$ cat src/rtl/piano_voice_allocator.sv
// Round-robin voice allocator: binds pressed piano keys to NUM_VOICES shared voices.
// Optional macro PIANO_VOICE_STEAL_EN: when all voices are busy, a new key steals the oldest voice.
module piano_voice_allocator #(
    parameter int NUM_VOICES = 4,
    parameter int AGE_W      = 8
) (
    input  logic                    clk,
    input  logic                    reset,
    input  logic [7:0]              key_req,
    output logic [NUM_VOICES-1:0]   voice_en,
    output logic [3*NUM_VOICES-1:0] voice_note,
    output logic [NUM_VOICES-1:0]   voice_load,
    output logic [7:0]              key_granted,
    output logic                    busy
);

    logic [2:0]       scan_ptr;
    logic [AGE_W-1:0] age [NUM_VOICES];

    logic                    cur_req;
    logic                    cur_gnt;
    logic [NUM_VOICES-1:0]   free_oh;
    logic [NUM_VOICES-1:0]   owner_oh;
    logic [NUM_VOICES-1:0]   en_n;
    logic [3*NUM_VOICES-1:0] note_n;
    logic [NUM_VOICES-1:0]   load_n;
    logic [7:0]              gnt_n;
`ifdef PIANO_VOICE_STEAL_EN
    logic [NUM_VOICES-1:0]   victim_oh;
    logic [AGE_W-1:0]        best_age;
`endif

    function automatic logic [AGE_W-1:0] age_inc(input logic [AGE_W-1:0] a);
        return (&a) ? a : a + 1'b1;
    endfunction

    always_comb begin
        cur_req  = key_req[scan_ptr];
        cur_gnt  = key_granted[scan_ptr];
        free_oh  = '0;
        owner_oh = '0;
        for (int i = 0; i < NUM_VOICES; i++) begin
            if (!voice_en[i] && free_oh == '0)
                free_oh[i] = 1'b1;
            if (voice_en[i] && voice_note[3*i +: 3] == scan_ptr)
                owner_oh[i] = 1'b1;
        end
`ifdef PIANO_VOICE_STEAL_EN
        // Strict '>' keeps the lowest index on equal ages.
        victim_oh = '0;
        best_age  = '0;
        for (int i = 0; i < NUM_VOICES; i++) begin
            if (victim_oh == '0 || age[i] > best_age) begin
                victim_oh    = '0;
                victim_oh[i] = 1'b1;
                best_age     = age[i];
            end
        end
`endif
    end

    always_comb begin
        en_n   = voice_en;
        note_n = voice_note;
        load_n = '0;
        gnt_n  = key_granted;
        if (!cur_req && cur_gnt) begin
            gnt_n[scan_ptr] = 1'b0;
            for (int i = 0; i < NUM_VOICES; i++)
                if (owner_oh[i])
                    en_n[i] = 1'b0;
        end else if (cur_req && !cur_gnt) begin
            if (free_oh != '0) begin
                gnt_n[scan_ptr] = 1'b1;
                for (int i = 0; i < NUM_VOICES; i++) begin
                    if (free_oh[i]) begin
                        en_n[i]           = 1'b1;
                        note_n[3*i +: 3]  = scan_ptr;
                        load_n[i]         = 1'b1;
                    end
                end
            end else begin
`ifdef PIANO_VOICE_STEAL_EN
                // Victim's old key loses its grant before the new key claims it.
                for (int i = 0; i < NUM_VOICES; i++) begin
                    if (victim_oh[i]) begin
                        gnt_n[voice_note[3*i +: 3]] = 1'b0;
                        note_n[3*i +: 3]            = scan_ptr;
                        load_n[i]                   = 1'b1;
                    end
                end
                gnt_n[scan_ptr] = 1'b1;
`endif
            end
        end
    end

    always_ff @(posedge clk) begin
        if (reset) begin
            scan_ptr    <= '0;
            voice_en    <= '0;
            voice_note  <= '0;
            voice_load  <= '0;
            key_granted <= '0;
            busy        <= 1'b0;
            for (int i = 0; i < NUM_VOICES; i++)
                age[i] <= '0;
        end else begin
            scan_ptr    <= scan_ptr + 3'd1;
            voice_en    <= en_n;
            voice_note  <= note_n;
            voice_load  <= load_n;
            key_granted <= gnt_n;
            busy        <= &en_n;
            for (int i = 0; i < NUM_VOICES; i++) begin
                if (load_n[i])
                    age[i] <= '0;
                else if (en_n[i])
                    age[i] <= age_inc(age[i]);
                else
                    age[i] <= '0;
            end
        end
    end

endmodule

$ cat config.mk
export PLATFORM = ihp-sg13g2
export DESIGN_NAME = piano_voice_allocator
export DESIGN_NICKNAME = d
export VERILOG_FILES = /design/src/rtl/piano_voice_allocator.sv
export SDC_FILE = /design/constraint.sdc
export NUM_CORES = 1
export LEC_CHECK = 0
export BUFFER_PORTS_ARGS = -buffer_cell sg13g2_buf_2
export CAP_MARGIN = 10
export CORE_ASPECT_RATIO = 1.5
export CORE_MARGIN = 18
export CORE_UTILIZATION = 39
export DETAILED_ROUTE_END_ITERATION = 8
export GPL_TIMING_DRIVEN = 0
export SLEW_MARGIN = 20
export SYNTH_ARGS = -nofsm -noshare
export SYNTH_HDL_FRONTEND = slang
export SYNTH_SLANG_ARGS = --single-unit
$ cat constraint.sdc
create_clock -name clk -period 1.8 [get_ports clk]
set_clock_uncertainty 0.15 [all_clocks]
set_input_delay 0.18 -clock clk [delete_from_list [all_inputs] [get_ports clk]]
set_output_delay 0.18 -clock clk [all_outputs]
set_load 0.005 [all_outputs]
==> results of run 1 <==
## Yosys cell counts
master / instances
xor2_1: 3
inv_1: 12
a21o_1: 1
o21ai_1: 6
nor4_1: 2
xnor2_1: 10
inv_2: 1
a221oi_1: 11
and2_1: 3
mux2_1: 11
a21oi_1: 12
and3_1: 2
nor2b_1: 11
nand3b_1: 4
buf_4: 2
a22oi_1: 2
or2_1: 5
nand4_1: 2
nand3_1: 9
and4_1: 1
dfrbpq_1: 32
nand2b_1: 11
buf_8: 2
nor2_1: 9
nand2_1: 9
nor2b_2: 1
nand2b_2: 1
nor3_1: 5
tiehi: 1
buf_1: 8
## per-stage QoR
| step | worst slack, ns | hold slack [ns] | cell area [sq um] | cells |
|---|---|---|---|---|
| after detailed placement | -0.468 | 0.161 | 3890 | 272 |
| after floorplan | 0.187 | 0.0929 | 3440 | 220 |
| after global routing | 0.000418 | 0.0183 | 4240 | 293 |
| after CTS | 0.0102 | 0.0153 | 4100 | 287 |
| after global placement | -0.0802 | 0.157 | 3790 | 258 |
| final | 0.0896 | 0.0283 | 4240 | 293 |
## power breakdown
part | switching, mW | internal (mW)
Clock | 0.155 | 0.182
Combinational | 0.144 | 0.157
Sequential | 0.0136 | 1.01
## worst min-delay path: stages
cell      delay (ns)
buf_2           0.07
a221oi_1        0.05
buf_1           0.06
## routing by layer
layer / track usage (%) / vias up
Metal2: 16.3 / 675
Metal5: 0 / -
Metal1: - / 855
Metal4: 0.628 / 0
Metal3: 7.79 / 56
## placed cells by master (no fill, tap or decap)
cell      synthesis  layout
dfrbpq_1         32      30
xnor2_1          10      10
mux2_1           11      11
xor2_1            3       3
and4_1            1       1
nand3_1           9       9
a21oi_1          12      12
buf_1             8      20
dfrbpq_2          0       2
nor2b_2           1       2
and2_1            3       3
nand2b_2          1       1
nor2b_1          11      10
inv_1            12      11
a22oi_1           2       2
inv_2             1       1
buf_8             2       6
nor4_1            2       2
or2_1             5       5
nand3b_1          4       4
buf_2             0      42
a221oi_1         11      11
nand2b_1         11      11
a21o_1            1       1
nand2_1           9       9
nor3_1            5       5
buf_4             2      17
nor2_1            9       9
and3_1            2       2
nand4_1           2       2
tiehi             1      32
inv_4             0       1
o21ai_1           6       6
## path summary, 6_finish.rpt
| check | to | slack (ns) | from |
|---|---|---|---|
| hold reg to reg | voice_note[9]$_SDFFE_PP0P_ | 0.17 | voice_note[9]$_SDFFE_PP0P_ |
| setup reg to reg | busy$_SDFF_PP0_ | 0.09 | scan_ptr[0]$_SDFF_PP0_ |
| setup / recovery | busy$_SDFF_PP0_ | 0.09 | scan_ptr[0]$_SDFF_PP0_ |
| hold / removal | voice_en[0]$_SDFF_PP0_ | 0.03 | reset |
## kinds of logic (layout without fill, tap and decap cells)
family | Yosys count | in the layout | synth area share (%)
xor+xnor | 13 | 13 | 5.86
compound gates | 32 | 32 | 11.1
simple gates | 75 | 75 | 21.5
flops | 32 | 32 | 48.7
other cells | 1 | 32 | 0.225
mux | 11 | 11 | 6.20
buf+inv | 25 | 98 | 6.43
## layout make-up
class / instances / area (sq um) / area share (%)
buffer: 12 / 136 / 3.21
clock buffer: 9 / 131 / 3.08
inverter: 13 / 78.0 / 1.84
multi-input combinational: 131 / 1440 / 34.0
sequential: 32 / 1570 / 37.1
tie: 32 / 232 / 5.48
timing repair buffer: 64 / 648 / 15.3
## sequential cells by signal (all words and copies together), names as in the netlist
| signal | cells |
|---|---|
| voice_load | 4 |
| key_granted | 8 |
| scan_ptr | 3 |
| voice_note | 12 |
| voice_en | 4 |
| busy | 1 |
## what timing repair did
item	in CTS	in global routing
setup endpoints to repair	29	23
pin swaps	5	4
cloned	0	0
setup buffers	6	7
gates resized for setup	11	13
==> qor.txt, run 1 <==
Port Buffers -> 38
overall fraction of global-route tracks in use -> 5.87%
run status -> finished clean
Setup TNS Final -> 0 ns
type of element capturing the critical path -> flop
initial core utilization -> 39.7%
leakage power -> 259 nW
Yosys warning count -> 1
CP Data Arrival Time -> 1.66 ns
portion of synthesized cell area occupied by the leading cell type -> 48.7%
pin count of the biggest net entering global routing -> 9
number of clock sinks seen by CTS -> 32
maximum count of clock buffers along a single path -> 2
Hold Fails Final Rpt -> 0
register area share after synthesis -> 48.7%
number of register bits inferred by synthesis -> 32
CP max stage delay -> 0.20 ns
ANT nets after route -> 0
H-Tree Depth -> 3
total of fill cells in the finished design -> 489
share of final-layout standard cells stronger than drive strength 1 -> 24.6%
max-slew violations -> 0
R2R cell count -> 11
IO Count -> 39
Detailed Routing Iterations Pass 1 -> 4
highest fanout seen on the critical path -> 8
instance count of the mapped netlist -> 189
detailed-route wire length -> 6560 um
Tapcells -> 0
most frequent cell on the critical path -> buf_8
Max Cap Viol -> 0
cell area after technology mapping -> 3220 sq um
Die Ht -> 147 um
cell chain of the critical path -> buf_8 > buf_8 > and2_1 > mux2_1 > a221oi_1 > buf_2 > buf_8 > buf_4 > nand4_1 > a22oi_1 > and4_1
aggregate global routing overflow -> 0
antenna diode count -> 0
number of design rule violations left after detail routing -> 0
category of the worst setup path launch point -> flop
routed wl Metal3 -> 2450 um
cell family with most CP delay -> buffers and inverters
hold depth -> 3
worst ir drop on vdd -> 5.81 mV
power density normalized to cell area -> 392 nW/um^2
Critical-path top delay cell -> dfrbpq_2
total power -> 1.66 mW
critical setup path kind -> flop to flop
Hold Crit Class -> primary input to flop
leading cell types by total area after synthesis -> dfrbpq_1, mux2_1, a221oi_1, xnor2_1, a21oi_1
cell row count -> 29
DR top layer -> Metal4
full die area -> 16200 sq um
required time reported for the critical path endpoint -> 1.75 ns
Core Area -> 8100 sq um
initial antenna violation count -> 0
Wirelength per Cell -> 22.4 um
RePlAce Congestion -> 0.460
vias in the first global route -> 1574
later-pin clock latency in the skew report -> 0.22 ns
Bufs and invs on worst path -> 5
clock root buffer master -> buf_4
hold bufs inserted after CTS -> 0
die span in x -> 110 um
Yosys top cell by area -> dfrbpq_1
worst-margin pin slew -> 0.209 ns
setup violators final -> 0
final worst path period share -> 95.0%
synth-to-layout area growth -> 31.6%
CTS buffer count -> 9
final core occ -> 52.3%
synthesized area per cell -> 17.0 sq um
distinct cell type count after synthesis -> 30
pins over their fanout limit -> 0
final period demand of the worst path -> 1.71 ns
unrepaired setup endpoints after global routing -> false
clock slew seen by the registers of the worst setup and hold paths -> 0.04 ns
timing-limited maximum frequency -> 585 MHz
global-route wire length before repair -> 9930 um
number of DRC markers after the initial detailed-route iteration -> 118
via-per-instance ratio -> 5.41
Final #Nets -> 305
wire length on Metal2 -> 3540 um
headroom to the max-slew limit -> 91.7%
routed wire length on Metal4 -> 569 um
CTS tree -> done
number of vias in the routed layout -> 1586
HPWL reported at the end of detailed placement -> 5060 um
logic depth of the worst path, buffers included -> 11
Power figures use the tool's default switching activity.
==> inputs of run 2 (changes only) <==
==> constraint.sdc (replaced) <==
create_clock -name clk -period 1.8 [get_ports clk]
set_clock_uncertainty 0.15 [all_clocks]
set_input_delay 0.09 -clock clk [delete_from_list [all_inputs] [get_ports clk]]
set_output_delay 0.09 -clock clk [all_outputs]
set_load 0.005 [all_outputs]
==> run 2 against run 1 <==
Count of clock-buffer cells in the layout stayed put; clock power hardly changed; critical path depth stayed put; maximum frequency is 0.35% higher; sequential share of layout area is 0.14 points lower; via count is 1.1% higher; largest power group unchanged; non-clock buffer count is 1 higher; total power is 0.30% higher.
==> qor.txt, run 2 (synthesis gave the netlist of run 1 again) <==
later-pin clock latency in the skew report -> 0.22 ns (about the same)
number of DRC markers after the initial detailed-route iteration -> 111 (was 118)
number of clock sinks seen by CTS -> 32 (unchanged)
die span in x -> 110 um (unchanged)
Post-Place Cells -> 272 (unchanged)
pin count of the biggest net entering global routing -> 9 (unchanged)
global-route wire length before repair -> 9950 um (was 9930 um)
setup violators final -> 0 (unchanged)
Detailed Routing Iterations Pass 1 -> 4 (unchanged)
H-Tree Depth -> 3 (unchanged)
Critical Path Start -> scan_ptr[0]$_SDFF_PP0_ (unchanged)
cell chain of the critical path -> buf_8 > buf_8 > and2_1 > mux2_1 > a221oi_1 > buf_2 > buf_8 > buf_4 > nand4_1 > a22oi_1 > and4_1 (unchanged)
Wirelength per Cell -> 22.3 um (was 22.4 um)
share of final-layout standard cells stronger than drive strength 1 -> 24.5% (was 24.6%)
Core Area -> 8100 sq um (unchanged)
run status -> finished clean (unchanged)
unrepaired setup endpoints after global routing -> false (unchanged)
worst-margin pin slew -> 0.210 ns (was 0.209 ns)
Critical-path top delay cell -> dfrbpq_2 (unchanged)
Final #Nets -> 306 (was 305)
power density normalized to cell area -> 391 nW/um^2 (was 392 nW/um^2)
worst hold path startpoint -> voice_note[9]$_SDFFE_PP0P_ (was reset)
leakage power -> 258 nW (was 259 nW)
maximum count of clock buffers along a single path -> 2 (unchanged)
Tapcells -> 0 (unchanged)
Die Ht -> 147 um (unchanged)
worst ir drop on vdd -> 5.80 mV (was 5.81 mV)
HPWL reported at the end of detailed placement -> 5060 um (unchanged)
category of the worst setup path launch point -> flop (unchanged)
initial antenna violation count -> 0 (unchanged)
highest fanout seen on the critical path -> 8 (unchanged)
Hold Crit Class -> flop to flop (was primary input to flop)
ANT nets after route -> 0 (unchanged)
IO Count -> 39 (unchanged)
timing-limited maximum frequency -> 587 MHz (was 585 MHz)
RePlAce Congestion -> 0.460 (unchanged)
cell row count -> 29 (unchanged)
Bufs and invs on worst path -> 5 (unchanged)
full die area -> 16200 sq um (unchanged)
Hold Fails Final Rpt -> 0 (unchanged)
type of element capturing the critical path -> flop (unchanged)
most frequent cell on the critical path -> buf_8 (unchanged)
headroom to the max-slew limit -> 91.6% (was 91.7%)
vias in the first global route -> 1583 (was 1574)
CTS buffer count -> 9 (unchanged)
critical register-to-register path startpoint -> scan_ptr[0]$_SDFF_PP0_ (unchanged)
biggest regs -> voice_note: 12 flops, key_granted: 8 flops (unchanged)
aggregate global routing overflow -> 0 (unchanged)
worst hold margin -> 0.169 ns (was 0.0283 ns)
CP Data Arrival Time -> 1.66 ns (about the same)
register name with the most flops -> voice_note (unchanged)
total of fill cells in the finished design -> 489 (unchanged)
Largest register FFs -> 12 (unchanged)
Max Cap Viol -> 0 (unchanged)
final period demand of the worst path -> 1.70 ns (was 1.71 ns)
number of vias in the routed layout -> 1603 (was 1586)
overall fraction of global-route tracks in use -> 5.88% (was 5.87%)
pins over their fanout limit -> 0 (unchanged)
clock slew seen by the registers of the worst setup and hold paths -> 0.04 ns (about the same)
number of design rule violations left after detail routing -> 0 (unchanged)
synth-to-layout area growth -> 32.1% (was 31.6%)
initial core utilization -> 39.7% (unchanged)
via-per-instance ratio -> 5.45 (was 5.41)
detailed-route wire length -> 6560 um (about the same)
clock root buffer master -> buf_4 (unchanged)
Port Buffers -> 38 (unchanged)
CP max stage delay -> 0.20 ns (about the same)
most common library cell in the layout ignoring fill and taps -> buf_2 (unchanged)
top library cells by usage in the layout, fill and taps aside -> buf_2, tiehi, dfrbpq_1 (unchanged)
antenna diode count -> 0 (unchanged)
required time reported for the critical path endpoint -> 1.75 ns (about the same)
max-slew violations -> 0 (unchanged)
CTS tree -> done (unchanged)
cell family with most CP delay -> buffers and inverters (unchanged)
final worst path period share -> 94.7% (was 95.0%)
critical setup path kind -> flop to flop (unchanged)
fin cells -> 294 (was 293)
## run 2: cell count changes in the layout (fill, tap and decap cells not counted), sizes merged
cell / previous run / this run
dlygate4sd3: 0 / 1
## run 2: worst paths after layout
check	end	slack, ns	cells past startpoint
max	busy$_SDFF_PP0_	0.1	11
min	voice_note[9]$_SDFFE_PP0P_	0.17	2
max reg2reg	busy$_SDFF_PP0_	0.1	11
min reg2reg	voice_note[9]$_SDFFE_PP0P_	0.17	2
## run 2: per-stage QoR
stage / power, mW / setup slack [ns] / util [%] / cell area [sq um] / TNS [ns]
after floorplan: 1.20 / 0.187 / - / 3440 / 0
after global placement: 1.27 / -0.0802 / 46.8 / 3790 / -0.288
after detailed placement: 1.28 / -0.468 / 48.0 / 3890 / -7.70
after CTS: 1.64 / 0.0102 / 50.8 / 4120 / 0
after global routing: 1.74 / 0.000418 / 52.5 / 4250 / 0
final: 1.66 / 0.0955 / 52.5 / 4250 / 0
## run 2: tightest hold or removal path, stage by stage (launching register included)
cell	delay, ns
dfrbpq_1	0.19
nand2_1	0.04
a21oi_1	0.05
## run 2: layout make-up
class	count	area, sq um	area share, %
plain buffers	12	136	3.20
clock buffers	9	131	3.07
inverters	13	78.0	1.83
multi-input cells	131	1440	33.9
flip-flops and latches	32	1570	36.9
tie cells	32	232	5.46
repair buffers	65	664	15.6
## run 2: where the power goes
group	internal, mW	total [mW]	switching, mW
sequential	1.01	1.02	0.0135
clock	0.182	0.340	0.157
combinational	0.158	0.304	0.146
total	1.35	1.66	0.316
## run 2: layer usage
layer / vias to the layer above / GRT usage, % / routed length [um] / part of all wire (%)
Metal2: 695 / 16.3 / 3770 / 58
Metal5: - / 0 / 1 / 0.015
Metal1: 856 / - / - / -
Metal4: 2 / 0.687 / 342 / 5.2
Metal3: 50 / 7.81 / 2440 / 37
## run 2: repair_timing
item	4_1_cts	5_1_grt
hold buffers	1	0
gates resized for setup	11	13
gates cloned	0	0
setup endpoints to repair	29	23
pin swaps	5	4
hold endpoints to repair	8	0
setup buffers	6	7
==> inputs of run 3 (changes only) <==
--- a/config.mk
+++ b/config.mk
@@ -5,11 +5,13 @@
 export SDC_FILE = /design/constraint.sdc
 export NUM_CORES = 1
 export LEC_CHECK = 0
+export ABC_AREA = 1
 export BUFFER_PORTS_ARGS = -buffer_cell sg13g2_buf_2
 export CAP_MARGIN = 10
 export CORE_ASPECT_RATIO = 1.5
 export CORE_MARGIN = 18
 export CORE_UTILIZATION = 39
+export CTS_BUF_LIST = sg13g2_buf_4
 export DETAILED_ROUTE_END_ITERATION = 8
 export GPL_TIMING_DRIVEN = 0
 export SLEW_MARGIN = 20
==> run 3 against run 2 <==
Worst setup slack gained 0.047 ns; synthesized cell count grew 24%; area after synthesis grew 5.4%; critical path type unchanged.
==> qor.txt, run 3 <==
full die area -> 16800 sq um (was 16200 sq um)
vias in the first global route -> 1760 (was 1583)
pins over their fanout limit -> 0 (unchanged)
worst ir drop on vdd -> 4.62 mV (was 5.80 mV)
leading cell types by total area after synthesis -> dfrbpq_1, nor2_1, nand2_1, xor2_1, a21oi_1 (was dfrbpq_1, mux2_1, a221oi_1, xnor2_1, a21oi_1)
Max Cap Viol -> 0 (unchanged)
CTS buffer count -> 9 (unchanged)
Tapcells -> 0 (unchanged)
Setup TNS Final -> 0 ns (unchanged)
aggregate global routing overflow -> 0 (unchanged)
cell with the most instances after synthesis -> nor2_1 (was dfrbpq_1)
maximum count of clock buffers along a single path -> 2 (unchanged)
primary flip-flop cell chosen by synthesis mapping -> dfrbpq_1 (unchanged)
area of combinational cells with multiple inputs -> 1570 sq um (was 1440 sq um)
routed wire length on Metal4 -> 140 um (was 342 um)
instance count of the mapped netlist -> 235 (was 189)
cell area after technology mapping -> 3390 sq um (was 3220 sq um)
power density normalized to cell area -> 389 nW/um^2 (was 391 nW/um^2)
pin count of the biggest net entering global routing -> 9 (unchanged)
required time reported for the critical path endpoint -> 1.74 ns (was 1.75 ns)
synth cell count leaders -> nor2_1, dfrbpq_1, nand2_1 (was dfrbpq_1, a21oi_1, inv_1)
biggest regs -> voice_note: 12 flops, key_granted: 8 flops (unchanged)
leakage power -> 269 nW (was 258 nW)
area of placed instances -> 4010 sq um (was 3890 sq um)
Largest register FFs -> 12 (unchanged)
portion of synthesized cell area occupied by the leading cell type -> 46.2% (was 48.7%)
Post-Place Cells -> 311 (was 272)
overall fraction of global-route tracks in use -> 6.23% (was 5.88%)
Yosys warning count -> 1 (unchanged)
initial antenna violation count -> 0 (unchanged)
number of vias in the routed layout -> 1686 (was 1603)
type of element capturing the critical path -> flop (unchanged)
Final #Nets -> 334 (was 306)
CTS tree -> done (unchanged)
die span in x -> 112 um (was 110 um)
register area share after synthesis -> 46.2% (was 48.7%)
worst hold margin -> 0.000123 ns (was 0.169 ns)
initial core utilization -> 40.8% (was 39.7%)
CP Data Arrival Time -> 1.60 ns (was 1.66 ns)
run status -> finished clean (unchanged)
RePlAce Congestion -> 0.455 (was 0.460)
clock root buffer master -> buf_4 (unchanged)
IO Count -> 39 (unchanged)
Wirelength per Cell -> 21.5 um (was 22.3 um)
final period demand of the worst path -> 1.66 ns (was 1.70 ns)
Hold Fails Final Rpt -> 0 (unchanged)
Detailed Routing Iterations Pass 1 -> 4 (unchanged)
register name with the most flops -> voice_note (unchanged)
fin cells -> 322 (was 294)
Die Ht -> 150 um (was 147 um)
category of the worst setup path launch point -> flop (unchanged)
cell row count -> 29 (unchanged)
Core Area -> 8310 sq um (was 8100 sq um)
simple-gate share of the synthesized area -> 33.8% (was 21.5%)
distinct cell type count after synthesis -> 23 (was 30)
fin area -> 4190 sq um (was 4250 sq um)
post-synthesis compound-gate area fraction -> 7.11% (was 11.1%)
unrepaired setup endpoints after global routing -> false (unchanged)
antenna diode count -> 0 (unchanged)
combinational family with the most area after synthesis -> simple AND/OR/NAND/NOR gates (unchanged)
synthesized area per cell -> 14.4 sq um (was 17.0 sq um)
Critical Path Start -> scan_ptr[2]$_SDFF_PP0_ (was scan_ptr[0]$_SDFF_PP0_)
Yosys top cell by area -> dfrbpq_1 (unchanged)
routed wl Metal3 -> 2730 um (was 2440 um)
HPWL reported at the end of detailed placement -> 5530 um (was 5060 um)
critical register-to-register path startpoint -> scan_ptr[2]$_SDFF_PP0_ (was scan_ptr[0]$_SDFF_PP0_)
max-slew violations -> 0 (unchanged)
number of DRC markers after the initial detailed-route iteration -> 104 (was 111)
hold bufs inserted after CTS -> 0 (was 1)
multiplexer share of the synthesized area -> 0% (was 6.20%)
total of fill cells in the finished design -> 531 (was 489)
critical setup path kind -> flop to flop (unchanged)
Reg area -> 1570 sq um (about the same)
worst hold path startpoint -> reset (was voice_note[9]$_SDFFE_PP0P_)
via-per-instance ratio -> 5.24 (was 5.45)
setup violators final -> 0 (unchanged)
wire length on Metal2 -> 4060 um (was 3770 um)
clock slew seen by the registers of the worst setup and hold paths -> 0.04 ns (about the same)
number of design rule violations left after detail routing -> 0 (unchanged)
Hold Crit Class -> primary input to flop (was flop to flop)
highest fanout seen on the critical path -> 8 (unchanged)
synth-to-layout area growth -> 23.6% (was 32.1%)
global-route wire length before repair -> 11100 um (was 9950 um)
Port Buffers -> 37 (was 38)
final worst path period share -> 92.1% (was 94.7%)
number of register bits inferred by synthesis -> 32 (unchanged)
later-pin clock latency in the skew report -> 0.23 ns (was 0.22 ns)
total power -> 1.63 mW (was 1.66 mW)
detailed-route wire length -> 6930 um (was 6560 um)
worst-margin pin slew -> 0.195 ns (was 0.210 ns)
headroom to the max-slew limit -> 92.2% (was 91.6%)
ANT nets after route -> 0 (unchanged)
xor and xnor fraction of the mapped netlist area -> 5.13% (was 5.86%)
top library cells by usage in the layout, fill and taps aside -> buf_2, nor2_1, tiehi (was buf_2, tiehi, dfrbpq_1)
number of clock sinks seen by CTS -> 32 (unchanged)
timing-limited maximum frequency -> 603 MHz (was 587 MHz)
most common library cell in the layout ignoring fill and taps -> buf_2 (unchanged)
share of final-layout standard cells stronger than drive strength 1 -> 24.2% (was 24.5%)
H-Tree Depth -> 3 (unchanged)
==> run 3: cell count changes after synthesis, sizes merged, moves of 10 or more <==
cell	delta
nor2	+35
mux2	-11
xnor2	-10
nand2	+27
nor3	+12
a221oi	-11
==> run 3: per-stage QoR <==
step / utilization, % / setup WS [ns]
detailed placement: 48.3 / -0.123
CTS: 49.9 / 0.0153
global route: 50.5 / 0.000442
finish: 50.5 / 0.143
floorplan: - / 0.466
global placement: 47.6 / 0.209
==> run 3: final timing paths <==
check                                     to  slack (ns)  cells after the start
setup / recovery    voice_load[1]$_SDFF_PP0_        0.14                     12
hold / removal    voice_note[9]$_SDFFE_PP0P_      0.0001                      2
setup reg to reg    voice_load[1]$_SDFF_PP0_        0.14                     12
hold reg to reg     voice_load[2]$_SDFF_PP0_        0.13                      1
==> run 3: cell type report <==
class | instances | share of cell area, %
tie cells | 32 | 5.54
repair buffers | 47 | 10.4
inverters | 20 | 2.90
multi-input cells | 174 | 37.4
plain buffers | 8 | 3.20
flip-flops and latches | 32 | 37.4
clock buffers | 9 | 3.11
==> run 3: routing by layer <==
metal	share of wire [%]	global-route usage [%]	up-vias
Metal1	-	-	924
Metal4	2.0	0.0287	0
Metal5	0	0	-
Metal3	39	8.53	30
Metal2	59	17.5	732
==> run 3: logic make-up (layout without fill, tap and decap cells) <==
group,after synthesis,after routing
AND/OR/NAND/NOR,136,136
flip-flops,32,32
buffers and inverters,28,84
AO/OA/AOI/OAI,26,26
XOR/XNOR,12,12
other,1,32
==> run 3: power by group <==
part | switching [mW] | internal, mW
Clock | 0.158 | 0.182
Sequential | 0.0260 | 1.02
Combinational | 0.138 | 0.108
Total | 0.322 | 1.31
==> run 3: critical path: stages, from the launching register on <==
cell and delay [ns]:
dfrbpq_1 0.22, buf_8 0.10, buf_2 0.10, buf_2 0.15
nand4_1 0.14, nand2_1 0.05, nor2_1 0.03, nand2_1 0.08
nand2_2 0.09, a21oi_2 0.10, buf_4 0.15, nand2_2 0.07
nor3_1 0.09
==> run 3: repair_timing <==
item / in CTS / in global routing
pin swaps: 0 / 1
setup endpoints to repair: 14 / 22
gates resized for setup: 3 / 8
setup buffers: 0 / 2
cloned: 0 / 0
